==> config.mk <==
export PLATFORM = asap7
export DESIGN_NAME = fifo_uart_tx
export DESIGN_NICKNAME = d
export VERILOG_FILES = /design/src/rtl/fifo_uart_tx.sv
export SDC_FILE = /design/constraint.sdc
export NUM_CORES = 1
export LEC_CHECK = 0
export BUFFER_PORTS_ARGS = -buffer_cell BUFx4_ASAP7_75t_R
export CAP_MARGIN = 20
export CORE_MARGIN = 1
export CORE_UTILIZATION = 40
export CORNER = BC
export DETAILED_ROUTE_END_ITERATION = 16
export GPL_TIMING_DRIVEN = 0
export PLACE_DENSITY = 0.69
export SETUP_SLACK_MARGIN = 2.0
export SYNTH_ARGS = -nofsm -noshare
export SYNTH_HDL_FRONTEND = slang
export SYNTH_SLANG_ARGS = --single-unit
==> constraint.sdc <==
# times in ps, capacitances in fF
create_clock -name clk -period 415 [get_ports clk]
set_input_delay 20.75 -clock clk [delete_from_list [all_inputs] [get_ports clk]]
set_output_delay 20.75 -clock clk [all_outputs]
set_load 2 [all_outputs]
==> src/rtl/fifo_uart_tx.sv <==
// Drains a show-ahead FIFO into async serial frames: start, DATA_W bits LSB first, optional even parity, stop.
// Latency: pop edge to tx_o falling is 1 cycle; back-to-back frames are (2+DATA_W+PARITY_EN)*CLK_DIV cycles apart.
// Backpressure: pops only when idle or on the last stop cycle, with enable_i high and the FIFO non-empty.
module fifo_uart_tx #(
  parameter int DATA_W    = 8,
  parameter int CLK_DIV   = 16,
  parameter int PARITY_EN = 0
) (
  input  logic              clk,
  input  logic              reset,
  input  logic              enable_i,
  input  logic              empty_i,
  input  logic [DATA_W-1:0] pop_data_i,
  output logic              pop_o,
  output logic              tx_o,
  output logic              busy_o,
  output logic              frame_done_o
);

  localparam int DIV_W = $clog2(CLK_DIV);
  localparam int BIT_W = (DATA_W > 1) ? $clog2(DATA_W) : 1;

  typedef enum logic [2:0] {IDLE, START, DATA, PARITY, STOP} state_t;

  state_t            state, state_nxt;
  logic [DIV_W-1:0]  div_cnt, div_nxt;
  logic [BIT_W-1:0]  bit_cnt, bit_nxt;
  logic [DATA_W-1:0] shreg, shreg_nxt;
  logic              par, par_nxt;
  logic              tx_nxt;
  logic              div_last;
  logic              stop_last;

  assign div_last     = (div_cnt == DIV_W'(CLK_DIV - 1));
  assign stop_last    = (state == STOP) && div_last;
  // Gated by reset so no pop strobe reaches the FIFO while the block is held in reset.
  assign pop_o        = reset & enable_i & ~empty_i & ((state == IDLE) | stop_last);
  assign frame_done_o = stop_last;
  assign busy_o       = (state != IDLE);

  always_comb begin
    state_nxt = state;
    div_nxt   = div_cnt;
    bit_nxt   = bit_cnt;
    shreg_nxt = shreg;
    par_nxt   = par;
    tx_nxt    = 1'b1;

    if (state != IDLE) begin
      div_nxt = div_last ? '0 : div_cnt + DIV_W'(1);
    end

    case (state)
      START:  if (div_last) state_nxt = DATA;
      DATA: begin
        if (div_last) begin
          if (bit_cnt == BIT_W'(DATA_W - 1)) begin
            bit_nxt   = '0;
            state_nxt = (PARITY_EN != 0) ? PARITY : STOP;
          end else begin
            bit_nxt   = bit_cnt + BIT_W'(1);
            shreg_nxt = shreg >> 1;
          end
        end
      end
      PARITY: if (div_last) state_nxt = STOP;
      STOP:   if (div_last) state_nxt = IDLE;
      default: ;
    endcase

    // A pop overrides the return to IDLE, giving back-to-back frames.
    if (pop_o) begin
      shreg_nxt = pop_data_i;
      par_nxt   = ^pop_data_i;
      state_nxt = START;
      div_nxt   = '0;
      bit_nxt   = '0;
    end

    case (state_nxt)
      START:   tx_nxt = 1'b0;
      DATA:    tx_nxt = shreg_nxt[0];
      PARITY:  tx_nxt = par_nxt;
      default: tx_nxt = 1'b1;
    endcase
  end

  always_ff @(posedge clk or negedge reset) begin
    if (!reset) begin
      state   <= IDLE;
      div_cnt <= '0;
      bit_cnt <= '0;
      shreg   <= '0;
      par     <= 1'b0;
      tx_o    <= 1'b1;
    end else begin
      state   <= state_nxt;
      div_cnt <= div_nxt;
      bit_cnt <= bit_nxt;
      shreg   <= shreg_nxt;
      par     <= par_nxt;
      tx_o    <= tx_nxt;
    end
  end

endmodule

### After elaboration in Yosys (flattened, before gate mapping)

Cells that the tools add are included.

| operators by class | value |
|---|---|
| add/sub/neg operators | 2 |
| equal/unequal tests | 10 |
| mux-type cells | 20 |
| bitwise gates (word level) | 5 |
| reduce and logical (&&, ||, !) cells | 9 |

Operators with widths:

| kind | number |
|---|---|
| two-way mux 8 bit | 4 |
| two-way mux 3 bit | 10 |
| == test 3 x 2 -> 1 bit (second input constant) | 4 |
| two-way mux 4 bit | 3 |
| one-hot mux 3 bit (4 select lines) | 1 |
| XOR reduction 8 bit | 1 |
| == test 3 x 1 -> 1 bit (second input constant) | 2 |
| == test 3 bit (second input constant) | 2 |
| nonzero test 2 bit | 3 |
| adder 4 x 1 -> 4 bit (second input constant) | 1 |
| == test 4 bit (second input constant) | 1 |
| adder 3 x 1 -> 3 bit (second input constant) | 1 |
| AND 1 bit | 3 |
| zero test 3 bit | 1 |
| one-hot mux 1 bit (3 select lines) | 1 |
| AND reduction 3 bit | 1 |
| nonzero test 3 bit | 1 |
| != test 2 bit (second input constant) | 1 |
| AND reduction 2 bit | 1 |
| logical AND 1 bit | 1 |
| two-way mux 1 bit | 1 |
| inverter 1 bit | 1 |
| OR 1 bit | 1 |

| word-level totals | value |
|---|---|
| register bits | 20 |
| bits of input ports | 12 |
| output and inout bits | 4 |

### Logic depth before layout (Yosys ltp)

Gate-level depths: netlist of run 1.

| depth | value |
|---|---|
| depth after elaboration | 7 |
| gate-level depth with buffers | 7 |
| depth with buffers taken out | 5 |

### Least setup slack after synthesis of run 1

Ideal clock, no wire load.

| path | value |
|---|---|
| kind | reg-to-reg |
| from | register div_cnt[0] |
| to | register bit_cnt[2] |
| library setup time | 14.6 ps |
| arrival time | 201.8 ps |
| required time | 400.4 ps |
| setup slack | 198.5 ps |
| stages on the path, launching flop included | 7 |
| buffers on the path | 1 |
| clock period less this slack | 216.5 ps |
| cell sequence | DFFASRHQNx1 > OR4x1 > BUFx3 > OR5x1 > OR2x2 > XOR2x2 > AND2x2 |

| between the ends | value |
|---|---|
| word-level cells in the longest chain between the ends | 6 |
| elaborated cells on any way between the ends | 8 |

Ends and longest elaborated chain:

| what | RTL line | RTL |
|---|---|---|
| start, declared | 26 | `logic [DIV_W-1:0] div_cnt, div_nxt;` |
| start signal, assigned | 98 | `div_cnt <= div_nxt;` |
| == test 4 bit (*) | 34 | `assign div_last = (div_cnt == DIV_W'(CLK_DIV - 1));` |
| logical AND 1 bit | 35 | `assign stop_last = (state == STOP) && div_last;` |
| OR 1 bit | 37 | `assign pop_o = reset & enable_i & ~empty_i & ((state == IDLE) \| stop_last);` |
| AND 1 bit | 37 |  |
| nonzero test 2 bit (no source line) | -- |  |
| AND reduction 2 bit (no source line) | -- |  |
| end signal, assigned | 99 | `bit_cnt <= bit_nxt;` |
| end, declared | 27 | `logic [BIT_W-1:0] bit_cnt, bit_nxt;` |

Every way passes the cells marked *; elsewhere a longest branch is shown, timed or not.
A chain may end at the register's enable or synchronous reset.

### Final worst setup path of run 1

| path | value |
|---|---|
| from | register div_cnt[0] |
| to | output pop_o |

| between the ends | value |
|---|---|
| word-level cells in the longest chain between the ends | 4 |

Ends and longest elaborated chain:

| what | RTL line | RTL |
|---|---|---|
| == test 4 bit | 34 |  |
| logical AND 1 bit | 35 |  |
| OR 1 bit | 37 |  |
| AND 1 bit | 37 |  |
| end, declared | 14 | `output logic pop_o,` |

Every way passes these cells.

==> flow_metrics.env, run 1 <==
export IMPL_status="completed"
export IMPL_viasPerCell=5.72
export IMPL_yosysWarnings=1
export IMPL_hp_class="input port to register"
export IMPL_ys_types=26
export IMPL_port_buffers=15
export IMPL_io_pins=16
export IMPL_antenna_cells=0
export IMPL_first_iter_violations=45
export IMPL_wl_um=280
export IMPL_cts_buffers=3
export IMPL_drv_slew=0
export IMPL_cts_buffer_depth=2
export IMPL_grt_pass1_vias=1107
export IMPL_max_slew_margin_pct=86.0
export IMPL_irDropWorstVdd_uv=1670
export IMPL_routed_top_layer="M5"
export IMPL_drive_above_1_share_pct=30.8
export IMPL_clkSinkCount=20
export IMPL_cts_setup_buffers=0
export IMPL_synth_seq_area_share_pct=44.8
export IMPL_fin_nets=169
export IMPL_grt_total_usage_pct=5.27
export IMPL_rsz0062_at_grt="no"
export IMPL_place_congestion=0.489
export IMPL_start_kind="register"
export IMPL_ys_ff_latch=20
export IMPL_grt_start_max_net_pins=22
export IMPL_design_area_sq_um=21.2
export IMPL_dr_wl_m4_um=19
export IMPL_leakage_uw=0.0114
export IMPL_synthCells=116
export IMPL_multi_input_area_sq_um=8.27
export IMPL_drv_cap=0
export IMPL_initial_core_util_pct=42.1
export IMPL_layout_min_cycle_time_ps=244
export IMPL_die_y_um=8.51
export IMPL_syn_cell_area_sq_um=16.9
export IMPL_cts_clk_slew_worst_paths_ps=26
export IMPL_fin_crit_sh_pct=58.8
export IMPL_routedWlPerCell_um=1.39
export IMPL_die_x_um=8.51
export IMPL_ctsResizeCount=0
export IMPL_critical_path_endpoint_type="output pin"
export IMPL_criticalPathCategory="register to output pin"
export IMPL_finalSetupTns_ps=0
export IMPL_place_area_sq_um=20.6
export IMPL_dp_cells=196
export IMPL_worst_pin_slew_ps=44.9
export IMPL_drc_errors=0
export IMPL_dr_wl_m3_um=136
export IMPL_dieArea_sq_um=72.4
export IMPL_wl_m2_um=114
export IMPL_grt_pass1_wl_um=470
export IMPL_dr_pass1_iters=4
export IMPL_core_area_sq_um=40.2
export IMPL_register_area_sq_um=7.58
export IMPL_cts_root_buf="BUFx2"
export IMPL_setup_viol=0
export IMPL_fmax_mhz=4100
export IMPL_worst_path_max_fanout=10
export IMPL_clock_latency_ps=35
export IMPL_ant_nets=0
export IMPL_area_growth_pct=25.0
export IMPL_cts_htree_levels=1
export IMPL_rrSetupSlack_ps=183
export IMPL_skew_ps=2.85
export IMPL_crit_arrival_ps=223
export IMPL_cts_tree="built"
export IMPL_vias=1156
export IMPL_grt_overflow_total=0
export IMPL_hold_buffers=1
export IMPL_final_cells=202
export IMPL_rows=23
export IMPL_dp_hpwl_um=209
export IMPL_powerDensity_nw_per_um2=4910
export IMPL_fillers=223
export IMPL_avgSynthCellArea_sq_um=0.146
export IMPL_hold_viol=0
export IMPL_worstPathRequired_ps=394
sequential cells by signal, indices dropped and copies added, names as in the netlist:
name,flops
shreg,8
div_cnt,4
bit_cnt,3
state,3
par,1
tx_o,1
critical path, cell delays in order (launching register included):
cell	delay (ps)
DFFASRHQNx1	62
OR4x1	34
BUFx3	22
NOR2x1	13
OAI21x1	15
INVx2	18
BUFx4	23
report_power, final:
group | switching (uW) | internal (uW)
Clock | 23.2 | 20.7
Sequential | 0 | 43.7
Combinational | 6.69 | 9.72
metal layers:
metal	GRT usage, %	up-vias
M3	10.4	44
M5	2.25	0
M4	1.79	11
M6	0	0
M7	0	-
M1	-	455
M2	11.5	646
final cells by class:
class / instances / share of cell area (%)
multi-input cells: 77 / 39.0
tie cells: 20 / 4.13
clock buffers: 4 / 1.86
repair buffers: 17 / 7.91
inverters: 13 / 2.82
flip-flops and latches: 20 / 35.8
well taps: 46 / 6.33
plain buffers: 5 / 2.13
cell families (layout without fill, tap and decap cells):
family / Yosys count / in the layout / synth area share, %
other: 1 / 20 / 0.258
AO/OA/AOI/OAI: 25 / 25 / 17.6
AND/OR/NAND/NOR: 44 / 44 / 23.7
flip-flops: 20 / 20 / 44.8
buffers and inverters: 18 / 39 / 6.20
XOR/XNOR: 8 / 8 / 7.57
Yosys cell counts:
master / instances / area share, %
AND2x2: 3 / 1.5
AND3x1: 7 / 3.6
AO21x1: 5 / 2.6
AO221x1: 7 / 6.0
AO32x1: 1 / 0.69
AOI211x1: 1 / 1.0
AOI21x1: 2 / 1.4
BUFx2: 3 / 1.3
BUFx3: 1 / 0.52
BUFx6f: 1 / 0.86
DFFASRHQNx1: 20 / 45
INVx1: 11 / 2.8
INVx2: 2 / 0.69
NAND2x1: 12 / 6.2
NOR2x1: 9 / 4.6
NOR3x1: 1 / 0.95
OA211x2: 2 / 1.4
OA21x2: 4 / 2.4
OAI21x1: 3 / 2.1
OR2x2: 3 / 1.5
OR3x1: 5 / 2.6
OR4x1: 2 / 1.2
OR5x1: 2 / 1.4
TIEHIx1: 1 / 0.26
XNOR2x2: 6 / 5.7
XOR2x2: 2 / 1.9
cell usage in the layout, fill, tap and decap left out, drive strengths merged:
cell / n
OAI21: 3
DFFASRHQN: 20
OR2: 3
AO21: 5
AOI211: 1
NAND2: 12
AO221: 7
AOI21: 2
OR5: 2
OR4: 2
OA211: 2
AND3: 7
TIEHI: 20
XNOR2: 6
OA21: 4
AO32: 1
XOR2: 2
OR3: 5
NOR2: 9
BUF: 26
NOR3: 1
INV: 13
AND2: 3
through the flow:
stage / power [uW] / worst slack [ps] / hold slack (ps) / util, %
after floorplan: 55.0 / 199 / -5.04 / -
after global placement: 61.1 / 189 / 30.0 / 51.3
after detailed placement: 61.3 / 189 / 29.8 / 51.3
after CTS: 105 / 171 / 0.405 / 52.5
after global routing: 107 / 164 / 1.05 / 52.6
final: 104 / 171 / 2.45 / 52.6
worst paths after layout:
check,end,cells after the start,start
worst max-delay path,pop_o,6,div_cnt[0]
max in group asynchronous,tx_o,3,reset
worst min-delay path,shreg[7],2,pop_data_i[7]
worst max register to register,bit_cnt[2],6,div_cnt[0]
min in group asynchronous,div_cnt[3],3,reset
worst min register to register,par,2,par
Note: power is estimated with default switching activity, not from simulation.
==> run 2: changes to the inputs <==
==> constraint.sdc (replaced) <==
# times in ps, capacitances in fF
create_clock -name clk -period 225 [get_ports clk]
set_input_delay 11.25 -clock clk [delete_from_list [all_inputs] [get_ports clk]]
set_output_delay 11.25 -clock clk [all_outputs]
set_load 2 [all_outputs]
==> flow_metrics.env, run 2 (same netlist as run 1, synthesis figures left out) <==
export IMPL_status="completed"
export IMPL_dr_pass1_iters=4
export IMPL_fin_crit_sh_pct=97.1
export IMPL_drive_above_1_share_pct=36.1
export IMPL_critPathBufInv=1
export IMPL_start_kind="register"
export IMPL_grt_start_max_net_pins=21
export IMPL_setup_ws_ps=6.47
export IMPL_dieArea_sq_um=72.4
export IMPL_worstPathRequired_ps=248
export IMPL_crit_path_max_incr_delay_ps=51
export IMPL_grt_pass1_vias=1156
export IMPL_cts_root_buf="BUFx2"
export IMPL_cp_cell_sequence="OR4x1, BUFx3, OR5x1, OR2x2, XOR2x2, AND2x2"
export IMPL_wl_um=304
export IMPL_max_slew_margin_pct=78.4
export IMPL_rows=23
export IMPL_drv_cap=0
export IMPL_place_congestion=0.489
export IMPL_initial_core_util_pct=42.1
export IMPL_setup_viol=0
export IMPL_reg_top3="shreg: 8 flops, div_cnt: 4 flops"
export IMPL_die_x_um=8.51
export IMPL_powerDensity_nw_per_um2=8820
export IMPL_port_buffers=15
export IMPL_grt_overflow_total=0
export IMPL_cp_slowest_cell="DFFASRHQNx1"
export IMPL_ant_nets=0
export IMPL_drc_errors=0
export IMPL_routedWlPerCell_um=1.41
export IMPL_mostFrequentLayoutCells="DFFASRHQNx1 (20), TIEHIx1 (20), BUFx2 (16), BUFx4 (15), NAND2x1 (12)"
export IMPL_grt_pass1_wl_um=497
export IMPL_cts_tree="built"
export IMPL_fillers=226
export IMPL_core_area_sq_um=40.2
export IMPL_dp_hpwl_um=209
export IMPL_die_y_um=8.51
export IMPL_worst_path_max_fanout=10
export IMPL_viasPerCell=5.68
export IMPL_fmax_mhz=4580
export IMPL_hp_class="input port to register"
export IMPL_antenna_cells=0
export IMPL_cts_htree_levels=1
export IMPL_clkSinkCount=20
export IMPL_drv_slew=0
export IMPL_hold_viol=0
export IMPL_leakage_uw=0.0124
export IMPL_cts_buffer_depth=2
export IMPL_skew_ps=2.99
export IMPL_crit_family="simple AND/OR/NAND/NOR gates"
export IMPL_regMostFlops="shreg"
export IMPL_area_growth_pct=31.1
export IMPL_critical_path_endpoint_type="register"
export IMPL_grt_total_usage_pct=5.60
export IMPL_criticalPathCategory="register to register"
export IMPL_vias=1222
export IMPL_irDropWorstVdd_uv=3110
export IMPL_place_area_sq_um=20.6
export IMPL_clock_latency_ps=35
export IMPL_first_iter_violations=46
export IMPL_dp_slack_ps=-1.36
export IMPL_design_area_sq_um=22.2
export IMPL_io_pins=16
export IMPL_crit_arrival_ps=241
export IMPL_largest_reg_flops=8
export IMPL_worst_pin_slew_ps=69.2
export IMPL_cts_buffers=3
export IMPL_ctsResizeCount=0
export IMPL_layout_min_cycle_time_ps=219
export IMPL_cts_clk_slew_worst_paths_ps=27
export IMPL_rsz0062_at_grt="no"
export IMPL_fin_nets=182
==> run 2: cell types whose count changed in the layout (fill, tap and decap cells not counted) <==
cell	before	now
BUFx3	1	6
BUFx2	8	16
==> run 2: final timing paths <==
path | from | to | slack (ps) | cells past startpoint
setup / recovery | div_cnt[2] | bit_cnt[2] | 6 | 6
hold / removal | pop_data_i[7] | shreg[7] | 4 | 3
setup reg to reg | div_cnt[2] | bit_cnt[2] | 6 | 6
hold reg to reg | par | par | 50 | 2
max in group asynchronous | reset | tx_o | 179 | 3
min in group asynchronous | reset | div_cnt[3] | 10 | 3
==> run 2: stage by stage <==
| stage | utilization (%) | hold WS (ps) | total power (uW) | cells | setup TNS, ps |
|---|---|---|---|---|---|
| after global routing | 55.2 | 3.28 | 201 | 215 | 0 |
| after global placement | 51.3 | 20.5 | 113 | 196 | -1.40 |
| after floorplan | - | -14.5 | 101 | 135 | 0 |
| after CTS | 54.7 | 4.21 | 196 | 213 | 0 |
| final | 55.2 | 4.24 | 196 | 215 | 0 |
| after detailed placement | 51.3 | 20.3 | 113 | 196 | -1.36 |
==> run 2: per-layer routing <==
layer  global-route usage [%]  up-vias  wire, um
M4                       1.67       16        21
M6                          0        0         0
M1                          -      481         -
M3                       11.6       67       154
M5                       2.25        0        11
M7                          0        -         0
M2                       11.8      658       116
==> run 2: area by class of cell <==
cell class | instances | area, sq um | area share (%)
tap | 46 | 1.34 | 6.04
timing repair buffer | 30 | 2.70 | 12.1
sequential | 20 | 7.58 | 34.1
multi-input combinational | 77 | 8.27 | 37.2
inverter | 13 | 0.598 | 2.69
tie | 20 | 0.875 | 3.94
clock buffer | 4 | 0.394 | 1.77
buffer | 5 | 0.452 | 2.04
==> run 2: where the power goes <==
group | switching [uW] | internal [uW] | total, uW
Combinational | 13.2 | 20.2 | 33.4
Clock | 43.6 | 38.1 | 81.7
Sequential | 0 | 80.7 | 80.7
==> run 2: timing repair <==
action,4_1_cts,5_1_grt
endpoints found under the setup margin,2,2
pin swaps,0,0
hold buffers,10,0
hold endpoints to repair,28,0
setup buffers,3,2
==> run 2: worst min-delay path: cells and delay by family <==
kind / cells / cell delay (ps)
buf+inv: 2 / 28
compound gates: 1 / 15
==> run 3: changes to the inputs <==
--- a/config.mk
+++ b/config.mk
@@ -12,8 +12,9 @@
 export CORNER = BC
 export DETAILED_ROUTE_END_ITERATION = 16
 export GPL_TIMING_DRIVEN = 0
-export PLACE_DENSITY = 0.69
+export PLACE_DENSITY = 0.58
 export SETUP_SLACK_MARGIN = 2.0
+export SLEW_MARGIN = 20
 export SYNTH_ARGS = -nofsm -noshare
 export SYNTH_HDL_FRONTEND = slang
 export SYNTH_SLANG_ARGS = --single-unit
==> flow_metrics.env, run 3 (same netlist as run 1, synthesis figures left out) <==
export IMPL_status="completed"
export IMPL_reg2regPathDepth=6
export IMPL_rrSetupSlack_ps=9
export IMPL_critical_path_endpoint_type="register"
export IMPL_vias=1222
export IMPL_hold_viol=0
export IMPL_fillers=225
export IMPL_die_x_um=8.51
export IMPL_setup_viol=0
export IMPL_grt_start_max_net_pins=21
export IMPL_cp_slowest_cell="DFFASRHQNx1"
export IMPL_cell_internal_pwr_uw=122
export IMPL_powerDensity_nw_per_um2=8080
export IMPL_criticalPathCategory="register to register"
export IMPL_register_area_sq_um=7.58
export IMPL_crit_path_max_incr_delay_ps=50
export IMPL_drv_slew=0
export IMPL_use_m3_pct=10.7
export IMPL_die_y_um=8.51
export IMPL_rows=23
export IMPL_fmax_mhz=4640
export IMPL_worst_pin_slew_ps=66.3
export IMPL_ant_nets=0
export IMPL_hold_slack_ps=3.50
export IMPL_grt_total_usage_pct=5.66
export IMPL_antenna_cells=0
export IMPL_hold_path_cell_count=3
export IMPL_drive_above_1_share_pct=36.1
export IMPL_mostFrequentLayoutCells="DFFASRHQNx1 (20), TIEHIx1 (20), BUFx2 (16), BUFx4 (15), NAND2x1 (12)"
export IMPL_largest_reg_flops=8
export IMPL_skew_ps=4.11
export IMPL_dr_pass1_iters=2
export IMPL_rsz0062_at_grt="no"
export IMPL_place_congestion=0.486
export IMPL_viasPerCell=5.68
export IMPL_first_iter_violations=54
export IMPL_fin_crit_sh_pct=95.9
export IMPL_clock_latency_ps=36
export IMPL_dp_hpwl_um=215
export IMPL_multi_input_area_sq_um=8.27
export IMPL_dieArea_sq_um=72.4
export IMPL_drv_cap=0
export IMPL_io_pins=16
export IMPL_fin_nets=182
export IMPL_cts_clk_slew_worst_paths_ps=28
export IMPL_worstPathRequired_ps=249
export IMPL_power_switching_uw=57.4
export IMPL_m2_usage_pct=13.3
export IMPL_post_route_util_pct=55.1
export IMPL_routedWlPerCell_um=1.40
export IMPL_layout_min_cycle_time_ps=216
export IMPL_p_seq_share_pct=45.1
export IMPL_regMostFlops="shreg"
export IMPL_core_area_sq_um=40.2
export IMPL_grt_pass1_wl_um=502
export IMPL_switching_share_pct=32.1
export IMPL_leakage_uw=0.0124
export IMPL_start_kind="register"
export IMPL_worstReg2RegStart="div_cnt[2]"
export IMPL_worstHoldStart="pop_data_i[0]"
export IMPL_cts_htree_levels=1
export IMPL_port_buffers=15
export IMPL_area_growth_pct=30.8
export IMPL_cp_cell_sequence="OR4x1, BUFx6f, OR5x1, OR2x2, XOR2x2, AND2x2"
export IMPL_reg_top3="shreg: 8 flops, div_cnt: 4 flops"
export IMPL_hp_class="input port to register"
export IMPL_cts_buffer_depth=2
export IMPL_irDropWorstVdd_uv=3110
export IMPL_grt_busiest_layer="M2"
export IMPL_min_to="shreg[0]"
export IMPL_worst_path_max_fanout=10
export IMPL_r2r_end="bit_cnt[2]"
export IMPL_wl_um=300
export IMPL_pwr_share_clk_pct=36.4
export IMPL_cts_buffers=3
export IMPL_grt_pass1_vias=1130
export IMPL_cts_root_buf="BUFx2"
export IMPL_crit_arrival_ps=240
export IMPL_clkSinkCount=20
export IMPL_grt_overflow_total=0
export IMPL_use_m4_pct=1.61
export IMPL_initial_core_util_pct=42.1
export IMPL_p_comb_share_pct=18.5
export IMPL_cts_tree="built"
export IMPL_drc_errors=0
export IMPL_max_slew_margin_pct=79.3
==> run 3: cell count changes in the layout (fill, tap and decap cells not counted), sizes merged <==
cell  delta
INV      +1
BUF      -1
==> run 3: power groups by stage <==
stage	sequential (uW)	combinational [uW]	clock (uW)
global route	80.7	34.4	70.3
floorplan	83.4	18.0	0
CTS	80.7	33.3	67.3
finish	80.7	33.1	65.2
global placement	83.4	29.3	0
detailed placement	83.4	29.4	0
==> run 3: worst max-delay path: cells and delay by family (launching register included) <==
kind	cells	cell delay (ps)
and+or+nand+nor	4	111
buffers and inverters	1	19
DFF	1	50
xor gates and xnor gates	1	24
==> run 3: routing by layer <==
layer,wire (um),up-vias
M7,0,-
M6,0,0
M5,8,0
M4,17,10
M3,145,46
M2,128,685
M1,-,481
==> run 3: metrics by stage <==
step           power (uW)  instances  TNS (ps)  setup WS [ps]  area, sq um
2_1_floorplan         101        135         0           8.53         17.8
6_report              179        215         0           9.32         22.2
5_1_grt               185        215         0           3.88         22.2
3_5_place_dp          113        196     -3.57          -3.57         20.6
4_1_cts               181        213         0           3.25         21.9
3_3_place_gp          113        196     -2.66          -2.66         20.6
==> run 3: what timing repair did <==
item | CTS | global route
endpoints found under the hold margin | 28 | 0
hold buffers | 10 | 0
setup buffers | 3 | 2
setup endpoints to repair | 2 | 1
resized for setup | 0 | 1
==> run 3: cell type report <==
cell class,instances,area share (%)
clock inverter,1,0.329
buffer,5,2.30
clock buffer,3,0.987
timing repair buffer,30,12.2
multi-input combinational,77,37.3
tie,20,3.95
inverter,13,2.70
tap,46,6.05
sequential,20,34.2
==> run 3: worst max path at each step <==
| stage | startpoint | endpoint | slack (ps) | cells after the start |
|---|---|---|---|---|
| 3_3_place_gp | div_cnt[0] | bit_cnt[2] | -3 | 6 |
| 6_report | div_cnt[2] | bit_cnt[2] | 9 | 6 |
| 2_1_floorplan | div_cnt[0] | bit_cnt[2] | 9 | 6 |
| 5_1_grt | div_cnt[2] | pop_o | 4 | 6 |
| 4_1_cts | div_cnt[2] | pop_o | 3 | 6 |
| 3_5_place_dp | div_cnt[0] | bit_cnt[2] | -4 | 6 |
